==> config.mk <==
export PLATFORM = asap7
export DESIGN_NAME = cdb_arbiter
export DESIGN_NICKNAME = d
export VERILOG_FILES = /design/src/rtl/cdb_arbiter.sv
export SDC_FILE = /design/constraint.sdc
export NUM_CORES = 1
export LEC_CHECK = 0
export BUFFER_PORTS_ARGS = -buffer_cell BUFx4_ASAP7_75t_R
export CAP_MARGIN = 40
export CORE_UTILIZATION = 56
export CORNER = TC
export CTS_BUF_LIST = BUFx16f_ASAP7_75t_R
export DETAILED_ROUTE_END_ITERATION = 8
export PLACE_DENSITY = 0.85
export SLEW_MARGIN = 20
export SYNTH_ARGS = -nofsm -noshare
export SYNTH_HDL_FRONTEND = slang
export SYNTH_SLANG_ARGS = --single-unit
==> constraint.sdc <==
# times in ps, capacitances in fF
create_clock -name clk -period 420 [get_ports clk]
set_input_delay 63 -clock clk [delete_from_list [all_inputs] [get_ports clk]]
set_output_delay 63 -clock clk [all_outputs]
set_load 5 [all_outputs]
==> src/rtl/cdb_arbiter.sv <==
// Round-robin arbiter for the shared Common Data Bus. Picks one ready reservation station per
// cycle, urgent class first, and registers the winner's tag/data as the next-cycle broadcast.
module cdb_arbiter #(
   parameter int unsigned num_req    = 4,
   parameter int unsigned data_width = 16,
   parameter int unsigned tag_width  = 3
) (
   input  logic                              clk,
   input  logic                              reset,
   input  logic                              flush,
   input  logic [num_req-1:0]                req,
   input  logic [num_req-1:0]                urgent,
   input  logic [num_req*tag_width-1:0]      req_tag,
   input  logic [num_req*data_width-1:0]     req_data,
   output logic [num_req-1:0]                grant,
   output logic                              cdb_valid,
   output logic [tag_width-1:0]              cdb_tag,
   output logic [data_width-1:0]             cdb_data,
   output logic [$clog2(num_req)-1:0]        ptr
);

   localparam int unsigned PtrW = $clog2(num_req);
   localparam logic [PtrW-1:0] LastIdx = PtrW'(num_req - 1);

   logic [num_req-1:0]    urgent_req;
   logic [num_req-1:0]    elig;
   logic                  found;
   logic                  fire;
   logic [PtrW-1:0]       idx;
   logic [PtrW-1:0]       win;
   logic [tag_width-1:0]  win_tag;
   logic [data_width-1:0] win_data;

   logic [PtrW-1:0]       ptr_q, ptr_d;
   logic                  cdb_valid_q, cdb_valid_d;
   logic [tag_width-1:0]  cdb_tag_q, cdb_tag_d;
   logic [data_width-1:0] cdb_data_q, cdb_data_d;

   // Circular search starting at ptr_q; the urgent class masks out everything else when present.
   always_comb begin
      urgent_req = req & urgent;
      elig       = (urgent_req != '0) ? urgent_req : req;
      found      = 1'b0;
      win        = '0;
      idx        = '0;
      win_tag    = '0;
      win_data   = '0;
      for (int unsigned k = 0; k < num_req; k++) begin
         if (32'(ptr_q) + k >= num_req) begin
            idx = PtrW'(32'(ptr_q) + k - num_req);
         end else begin
            idx = PtrW'(32'(ptr_q) + k);
         end
         if (!found && elig[idx]) begin
            found    = 1'b1;
            win      = idx;
            win_tag  = req_tag[idx*tag_width +: tag_width];
            win_data = req_data[idx*data_width +: data_width];
         end
      end
   end

   assign fire = found && !flush;

   always_comb begin
      grant = '0;
      if (fire) begin
         grant[win] = 1'b1;
      end
   end

   always_comb begin
      ptr_d       = ptr_q;
      cdb_valid_d = 1'b0;
      cdb_tag_d   = cdb_tag_q;
      cdb_data_d  = cdb_data_q;
      if (fire) begin
         ptr_d       = (win == LastIdx) ? '0 : win + PtrW'(1);
         cdb_valid_d = 1'b1;
         cdb_tag_d   = win_tag;
         cdb_data_d  = win_data;
      end
   end

   always_ff @(posedge clk or posedge reset) begin
      if (reset) begin
         ptr_q       <= '0;
         cdb_valid_q <= 1'b0;
         cdb_tag_q   <= '0;
         cdb_data_q  <= '0;
      end else begin
         ptr_q       <= ptr_d;
         cdb_valid_q <= cdb_valid_d;
         cdb_tag_q   <= cdb_tag_d;
         cdb_data_q  <= cdb_data_d;
      end
   end

   assign ptr       = ptr_q;
   assign cdb_valid = cdb_valid_q;
   assign cdb_tag   = cdb_tag_q;
   assign cdb_data  = cdb_data_q;

endmodule

# ---- After elaboration in Yosys (flattened, before gate mapping)
# Index checks and enable logic that the tools add are counted.
dict set report totals {
  word_cells 80
  input_bits 87
  register_bits 22
}
dict set report op_classes {
  magnitude_cmp 10
  multipliers 4
  n_bitwise 1
  n_reduce_logical 10
  eq_ne 1
  add_sub_neg 8
  shifts 8
  n_mux 34
}
# operator count
set ops {}
lappend ops {{64-bit by 7-bit variable part select with 16-bit output} 4}
lappend ops {{16-bit 2-to-1 mux} 4}
lappend ops {{12-bit by 5-bit variable part select with 3-bit output} 4}
lappend ops {{2-bit 2-to-1 mux} 9}
lappend ops {{2-bit by 2-bit multiplier with 4-bit output (second input constant)} 4}
lappend ops {{2-bit by 3-bit less-than comparator with 1-bit output (second input constant)} 5}
lappend ops {{3-bit 2-to-1 mux} 4}
lappend ops {{1-bit 2-to-1 mux} 10}
lappend ops {{3-bit >= comparator (second input constant)} 3}
lappend ops {{1-bit binary-select mux with 2-bit select} 4}
lappend ops {{4-bit 2-to-1 mux} 2}
lappend ops {{2-bit by 1-bit subtractor with 2-bit output (second input constant)} 4}
lappend ops {{2-bit by 2-bit adder with 3-bit output (second input constant)} 2}
lappend ops {{1-bit logical AND} 5}
lappend ops {{4-bit AND} 1}
lappend ops {{1-bit zero test} 4}
lappend ops {{4-bit nonzero test} 1}
lappend ops {{2-bit by 1-bit adder with 3-bit output (second input constant)} 1}
lappend ops {{2-bit by 3-bit >= comparator with 1-bit output (second input constant)} 1}
lappend ops {{2-bit by 1-bit adder with 2-bit output (second input constant)} 1}
lappend ops {{1-bit demux with 2-bit select} 1}
lappend ops {{2-bit == test (second input constant)} 1}
lappend ops {{2-bit by 1-bit >= comparator with 1-bit output (second input constant)} 1}

# ---- Depth between registers and ports, before layout
# Gate-level depths: netlist (run 1).
dict set report depth {
  ltp_word 20
  mapped_depth 9
}

# ---- Least setup slack after synthesis (run 1)
# OpenSTA, ideal clock, no wires.
dict set report synth_path {
  path_type {input-to-output}
  start {input req[1]}
  end {output grant[0]}
  arrival_time_ps 315.1
  n_path_buf 3
  path_stages 9
  path_slack_ps 41.9
  path_cell_list {BUFx6f AO222x2 AO21x2 AND2x2 AO21x1 BUFx3 BUFx2 NOR2x1 AND2x2}
}
dict set report synth_via {
  elab_chain_cells 20
}
# item line
set synth_rtl {}
lappend synth_rtl {{from (decl)} 11} ;# input logic [num_req-1:0] req,
lappend synth_rtl {{4-bit AND} 41} ;# urgent_req = req & urgent;
lappend synth_rtl {{4-bit nonzero test} 42} ;# elig = (urgent_req != '0) ? urgent_req : req;
lappend synth_rtl {{4-bit 2-to-1 mux (*)} 42}
lappend synth_rtl {{1-bit binary-select mux with 2-bit select} 54} ;# if (!found && elig[idx]) begin
lappend synth_rtl {{1-bit 2-to-1 mux (not written as such)} 54}
lappend synth_rtl {{1-bit 2-to-1 mux} 54}
lappend synth_rtl {{1-bit zero test} 54}
lappend synth_rtl {{1-bit logical AND} 54}
lappend synth_rtl {{(+4 left out)} -}
lappend synth_rtl {{1-bit zero test} 54}
lappend synth_rtl {{1-bit logical AND} 54}
lappend synth_rtl {{2-bit 2-to-1 mux} 54}
lappend synth_rtl {{2-bit by 3-bit less-than comparator with 1-bit output (not written as such) or 2-bit by 1-bit >= comparator with 1-bit output (tied branches)} 68} ;# grant[win] = 1'b1;
lappend synth_rtl {{1-bit logical AND (not written as such)} 68}
lappend synth_rtl {{1-bit 2-to-1 mux (not written as such)} 68}
lappend synth_rtl {{1-bit demux with 2-bit select} 68}
lappend synth_rtl {{4-bit 2-to-1 mux (*)} 67} ;# if (fire) begin
lappend synth_rtl {{to (decl)} 15} ;# output logic [num_req-1:0] grant,
# Mark *: on every way between the ends. The rest lies on a longest branch, timed or not. The select of a mux whose other input is x is not followed.

# ---- Final worst setup path (run 1)
dict set report layout_path {
  start {input req[1]}
  end {output grant[3]}
}
# Same word-level chain as after synthesis.

==> impl_results.rst, run 1 <==
.. list-table::
   :header-rows: 1

   * - Metric
     - Value
   * - Number of register bits inferred by synthesis
     - 22
   * - Setup bufs post-CTS
     - 0
   * - Seq/Total Area, Yosys
     - 0.140
   * - Detailed router's first-iteration violation count
     - 110
   * - Launching element type of the critical path
     - input port
   * - Achievable Freq
     - 2570 MHz
   * - Number of nets in the finished design
     - 732
   * - Primary FF master, synth
     - DFFASRHQNx1_ASAP7_75t_R
   * - N_diodes
     - 0
   * - Longest Clk Path Bufs
     - 2
   * - Detailed-router iteration count before antenna repair
     - 4
   * - Boundary pin count
     - 113
   * - Placer Congestion
     - 0.570
   * - Detailed-placement wirelength estimate
     - 1090 um
   * - Number of max-cap violations
     - 0
   * - Classification of the worst setup path
     - input port to output pin
   * - Mapped Avg Cell Area
     - 0.110 um2
   * - Shortest clock period the worst path allows after layout
     - 389 ps
   * - Die extent in x
     - 12.3 um
   * - Total power consumption of the routed design
     - 719 uW
   * - Most common library cells after synthesis
     - AND2x2_ASAP7_75t_R (87), AO21x1_ASAP7_75t_R (86), AOI21x1_ASAP7_75t_R (60)
   * - Total of fill cells in the finished design
     - 594
   * - Number of placement rows
     - 37
   * - CTS tree
     - built
   * - Power density over the cells
     - 9950 nW/um2
   * - Warnings, synthesis
     - 1
   * - CTS hold repair buffers
     - 0
   * - Synth Cell Area
     - 59.7 um2
   * - Worst Clk Skew
     - 2.39 ps
   * - Multi-input gate area
     - 45.3 um2
   * - Starting utilization of the core area
     - 0.583
   * - CP endpoint kind
     - output pin
   * - Clock tree sinks
     - 22
   * - Share of the synthesized area in the top cell type
     - 0.140
   * - Number of buffers created by CTS
     - 3
   * - Vias in the first global route
     - 5,178
   * - Crit Path Max Fanout
     - 8
   * - Endpoints failing setup
     - 0
   * - DR vias/cell
     - 7.49
   * - Antenna violation net count after detailed routing
     - 0
   * - Fin. max-slew vios
     - 0
   * - Arrival time worst endpoint
     - 326 ps
   * - P&R area growth vs syn
     - 20.9%
   * - Buffers on Ports
     - 112
   * - Static Leak
     - 59.2 nW
   * - WP data required
     - 357 ps
   * - Total detailed-routing wirelength
     - 1400 um
   * - Post-synthesis async set-or-reset flop share
     - 1.00
   * - Worst skew pair latency
     - 38 ps
   * - Largest area contributor in the netlist
     - DFFASRHQNx1_ASAP7_75t_R
   * - Maximum number of pins on one net before global-route repair
     - 55
   * - Start point of the worst min-delay path
     - flush
   * - Area of the die
     - 152 um2
   * - Global router's overall resource usage
     - 0.113
   * - Worst flop-to-flop path startpoint
     - ptr[0]
   * - Wire length of the first global-routing pass
     - 2300 um
   * - Clock root cell
     - BUFx16f_ASAP7_75t_R
   * - Core outline area
     - 102 um2
   * - H-tree depth reported by CTS
     - 1
   * - Final setup TNS
     - 0 ps
   * - Worst slack at placement
     - 33.7 ps
   * - Critical Path End
     - grant[3]
   * - Post-layout worst setup margin
     - 31.0 ps
   * - Synthesized netlist cell count
     - 542
   * - Status
     - complete, no violations
   * - Tightest Pin Transition
     - 202 ps
   * - Critical R2R Capture
     - cdb_data[7]
   * - Final count of hold timing violations
     - 0
   * - Critical path startpoint
     - req[1]
   * - Type of the tightest min-delay check
     - input port to flop
   * - Share of layout cells above drive strength 1
     - 0.457
   * - Leading cell types by total area after synthesis
     - DFFASRHQNx1_ASAP7_75t_R (14%), AND2x2_ASAP7_75t_R (13%), AO21x1_ASAP7_75t_R (13%), AOI21x1_ASAP7_75t_R (12%), OAI21x1_ASAP7_75t_R (7.0%)
   * - Reg-to-reg slack, setup
     - 49 ps
   * - Post-route DRC
     - 0
   * - Post-DP Area
     - 71.2 um2
   * - Max-slew headroom
     - 0.370
   * - Design area
     - 72.2 um2
   * - Max VDD drop
     - 4.07 mV
   * - Unrepaired setup endpoints after global routing
     - false
   * - Post-DR wirelength/cell
     - 1.95 um
   * - Count leader, synth
     - AND2x2_ASAP7_75t_R
   * - Clock transition time at the flip-flop clock pins of the worst setup and hold paths
     - 13 ps
   * - Vertical die dimension
     - 12.3 um
   * - Total congestion overflow after global routing
     - 0
   * - Count of different cell masters after synthesis
     - 32
   * - Sequential Area
     - 8.34 um2
   * - Post-cts sizing count
     - 0
   * - Total vias in the final route
     - 5,375
   * - Crit share post-route
     - 0.926
   * - Worst reg-to-reg path cell count
     - 7
==> state kept, by name, indices dropped and copies added, names as in the netlist <==
name / count
ptr: 2
cdb_data: 16
cdb_tag: 3
cdb_valid: 1
==> how the worst min path moves through the flow <==
stage	to	slack [ps]	depth (start not counted)
6_report	ptr[0]	68	3
5_1_grt	ptr[0]	70	3
4_1_cts	ptr[0]	68	3
3_3_place_gp	cdb_data[7]	72	2
2_1_floorplan	cdb_data[10]	76	2
3_5_place_dp	cdb_tag[1]	72	2
==> layout by cell type (no fill, tap or decap), drive strengths merged <==
master     instances
TIEHI             22
NAND2             32
AO222             19
INV               33
AND3               4
DFFASRHQN         22
OR3                1
AO221              1
OAI21             36
NOR2              39
OA21               1
OA211              5
AO31               1
AOI211             3
OA22              16
AO32              10
AO21              88
OA31               4
AOI21             60
BUF              131
OR2               23
AO22               4
AND2              87
AOI22              2
==> stage by stage <==
step | hold WS [ps] | std cells | util
after CTS | 68.4 | 718 | 0.705
after global placement | 72.2 | 714 | 0.695
after detailed placement | 72.2 | 714 | 0.695
final | 68.2 | 718 | 0.705
after floorplan | 76.0 | 563 | -
after global routing | 69.9 | 718 | 0.705
==> final cells by class <==
| cell class | count | share of cell area |
|---|---|---|
| Inverter | 32 | 0.0204 |
| Timing Repair Buffer | 128 | 0.179 |
| Clock inverter | 1 | 0.00101 |
| Tie cell | 22 | 0.0133 |
| Sequential cell | 22 | 0.115 |
| Multi-Input combinational cell | 436 | 0.627 |
| Tap cell | 74 | 0.0299 |
| Clock buffer | 3 | 0.0133 |
==> layer usage <==
metal / wire (um) / share of wire / up-vias / global-route usage
M5: 68 / 0.049 / 0 / 0.0347
M6: 0 / 0 / 0 / 0
M1: - / - / 2092 / -
M4: 153 / 0.11 / 72 / 0.0257
M3: 704 / 0.50 / 344 / 0.243
M7: 0 / 0 / - / 0
M2: 472 / 0.34 / 2867 / 0.242
==> critical path: stages <==
cell and delay, ps:
BUFx4_ASAP7_75t_R 28, AO222x2_ASAP7_75t_R 51, AO21x2_ASAP7_75t_R 36, AND2x2_ASAP7_75t_R 26
AO21x1_ASAP7_75t_R 34, INVx2_ASAP7_75t_R 13, AND2x2_ASAP7_75t_R 24, AND2x2_ASAP7_75t_R 20
BUFx4_ASAP7_75t_R 28
==> cells by family after synthesis <==
family	count (synthesis)	share of synthesized area
compound gates	250	0.486
buf+inv	83	0.101
flops	22	0.140
other cells	1	0.000732
simple gates	186	0.273
==> where the power goes <==
part	internal [mW]	leakage [nW]	switching (mW)	total (mW)
logic	0.249	53.6	0.287	0.536
registers	0.0930	4.01	0.0125	0.106
clock network	0.0505	1.61	0.0266	0.0771
Note: power is estimated with default switching activity, not from simulation.
==> run 2: changes to the inputs <==
--- a/config.mk
+++ b/config.mk
@@ -11,6 +11,7 @@
 export CORNER = TC
 export CTS_BUF_LIST = BUFx16f_ASAP7_75t_R
 export DETAILED_ROUTE_END_ITERATION = 8
+export MAX_ROUTING_LAYER = M5
 export PLACE_DENSITY = 0.85
 export SLEW_MARGIN = 20
 export SYNTH_ARGS = -nofsm -noshare
==> impl_results.rst, run 2 (synthesis gave the netlist of run 1 again) <==
.. list-table::
   :header-rows: 1

   * - Metric
     - Value
   * - Status
     - complete, no violations (unchanged)
   * - Vias in the first global route
     - 5,128 (was 5,178)
   * - Total of fill cells in the finished design
     - 581 (was 594)
   * - Clock root cell
     - BUFx16f_ASAP7_75t_R (unchanged)
   * - Detailed-routed wire length on M3
     - 707 um (was 704 um)
   * - Shortest clock period the worst path allows after layout
     - 389 ps (about the same)
   * - Die extent in x
     - 12.3 um (unchanged)
   * - Fin. max-slew vios
     - 0 (unchanged)
   * - Number of flip-flops under the largest register name
     - 16 (unchanged)
   * - Total power consumption of the routed design
     - 718 uW (was 719 uW)
   * - Final count of hold timing violations
     - 0 (unchanged)
   * - Maximum number of pins on one net before global-route repair
     - 55 (unchanged)
   * - Post-Layout Cell Count
     - 718 (unchanged)
   * - Type of the tightest min-delay check
     - input port to flop (unchanged)
   * - Max VDD drop
     - 4.02 mV (was 4.07 mV)
   * - M2 wire length
     - 489 um (was 472 um)
   * - Achievable Freq
     - 2570 MHz (about the same)
   * - Leading cell type in the layout, fill and taps excluded
     - BUFx4_ASAP7_75t_R (unchanged)
   * - WP data required
     - 357 ps (about the same)
   * - Launching element type of the critical path
     - input port (unchanged)
   * - Antenna violation net count after detailed routing
     - 0 (unchanged)
   * - Arrival time worst endpoint
     - 326 ps (about the same)
   * - Critical R2R Capture
     - cdb_data[0] (was cdb_data[7])
   * - Static Leak
     - 59.2 nW (unchanged)
   * - Unrepaired setup endpoints after global routing
     - false (unchanged)
   * - N_diodes
     - 0 (unchanged)
   * - Number of cells after detailed placement
     - 714 (unchanged)
   * - Worst reg-to-reg path cell count
     - 7 (unchanged)
   * - Global router's overall resource usage
     - 0.146 (was 0.113)
   * - Post-route DRC
     - 0 (unchanged)
   * - Critical Path End
     - grant[3] (unchanged)
   * - Core outline area
     - 102 um2 (unchanged)
   * - Commonest non-fill, non-tap cells in the layout
     - BUFx4_ASAP7_75t_R (112), AND2x2_ASAP7_75t_R (87), AO21x1_ASAP7_75t_R (86) (unchanged)
   * - Worst flop-to-flop path startpoint
     - ptr[0] (unchanged)
   * - DR vias/cell
     - 7.51 (was 7.49)
   * - Number of placement rows
     - 37 (unchanged)
   * - Total vias in the final route
     - 5,391 (was 5,375)
   * - M4 wire length
     - 145 um (was 153 um)
   * - Final setup TNS
     - 0 ps (unchanged)
   * - Total congestion overflow after global routing
     - 0 (unchanged)
   * - Area of the die
     - 152 um2 (unchanged)
   * - Worst skew pair latency
     - 37 ps (was 38 ps)
   * - Post-DR wirelength/cell
     - 1.95 um (about the same)
   * - Number of max-cap violations
     - 0 (unchanged)
   * - Longest Clk Path Bufs
     - 2 (unchanged)
   * - Endpoints failing setup
     - 0 (unchanged)
   * - Tightest Pin Transition
     - 208 ps (was 202 ps)
   * - Placer Congestion
     - 0.585 (was 0.570)
   * - Crit share post-route
     - 0.927 (was 0.926)
   * - Vertical die dimension
     - 12.3 um (unchanged)
   * - Final cell utilization of the core
     - 0.705 (unchanged)
   * - Crit Path Max Fanout
     - 8 (unchanged)
   * - Post-layout worst setup margin
     - 30.6 ps (was 31.0 ps)
   * - CTS tree
     - built (unchanged)
   * - CP endpoint kind
     - output pin (unchanged)
   * - Clock tree sinks
     - 22 (unchanged)
   * - Hold path depth
     - 3 (unchanged)
   * - Critical path startpoint
     - req[1] (unchanged)
   * - Wire length of the first global-routing pass
     - 2310 um (was 2300 um)
   * - Total detailed-routing wirelength
     - 1400 um (about the same)
   * - Number of nets in the finished design
     - 732 (unchanged)
   * - Power density over the cells
     - 9940 nW/um2 (was 9950 nW/um2)
   * - Detailed-placement wirelength estimate
     - 1080 um (was 1090 um)
   * - Max-slew headroom
     - 0.351 (was 0.370)
   * - Boundary pin count
     - 113 (unchanged)
   * - H-tree depth reported by CTS
     - 1 (unchanged)
   * - Starting utilization of the core area
     - 0.583 (unchanged)
   * - CTS hold repair buffers
     - 0 (unchanged)
   * - Reg-to-reg slack, setup
     - 52 ps (was 49 ps)
   * - Worst slack at placement
     - 34.2 ps (was 33.7 ps)
   * - Classification of the worst setup path
     - input port to output pin (unchanged)
   * - Clock transition time at the flip-flop clock pins of the worst setup and hold paths
     - 12 ps (was 13 ps)
   * - P&R area growth vs syn
     - 20.9% (unchanged)
   * - Share of layout cells above drive strength 1
     - 0.457 (unchanged)
   * - Setup bufs post-CTS
     - 0 (unchanged)
   * - Post-cts sizing count
     - 0 (unchanged)
   * - Number of buffers created by CTS
     - 3 (unchanged)
   * - Detailed router's first-iteration violation count
     - 118 (was 110)
   * - Buffers on Ports
     - 112 (unchanged)
   * - Worst Clk Skew
     - 2.01 ps (was 2.39 ps)
   * - Detailed-router iteration count before antenna repair
     - 4 (unchanged)
[run 2: cell counts in the layout (fill, tap and decap cells not counted)]
Identical to the previous run, type by type.
[run 2: worst max-delay path, stage by stage]
cell                 delay (ps)
BUFx4_ASAP7_75t_R            28
AO222x2_ASAP7_75t_R          51
AO21x2_ASAP7_75t_R           36
AND2x2_ASAP7_75t_R           26
AO21x1_ASAP7_75t_R           34
INVx2_ASAP7_75t_R            13
AND2x2_ASAP7_75t_R           24
AND2x2_ASAP7_75t_R           20
BUFx4_ASAP7_75t_R            28
[run 2: final cells by class]
type                            instances  area [um2]  area share
Tie cell                               22       0.962      0.0133
Clock buffer                            3       0.962      0.0133
Multi-Input combinational cell        436        45.3       0.627
Timing Repair Buffer                  128        12.9       0.179
Clock inverter                          1      0.0729     0.00101
Sequential cell                        22        8.34       0.115
Tap cell                               74        2.16      0.0299
Inverter                               32        1.47      0.0204
[run 2: worst min-delay path by stage]
stage,from,to,slack [ps]
after floorplan,cdb_data[10],cdb_data[10],76
after global placement,cdb_data[7],cdb_data[7],72
after detailed placement,cdb_tag[1],cdb_tag[1],72
after CTS,flush,ptr[0],69
after global routing,flush,ptr[0],71
final,flush,ptr[0],70
[run 2: report_power, final]
| part | leakage [nW] | switching [mW] | internal [mW] | total (mW) |
|---|---|---|---|---|
| sequential | 4.01 | 0.0124 | 0.0931 | 0.105 |
| combinational | 53.6 | 0.288 | 0.249 | 0.537 |
| clock | 1.61 | 0.0254 | 0.0505 | 0.0759 |
[run 2: metal layers]
layer  vias up  GRT usage  share of wire
M6           0          -              0
M7           -          -              0
M5           0     0.0273          0.041
M3         377      0.245           0.51
M2        2860      0.249           0.35
M1        2092          -              -
M4          62     0.0214           0.10
[run 2: through the flow]
stage	area [um2]	hold WS, ps
4_1_cts	72.2	69.1
6_report	72.2	69.7
3_5_place_dp	71.2	72.2
3_3_place_gp	71.2	72.2
5_1_grt	72.2	70.9
2_1_floorplan	60.7	76.0
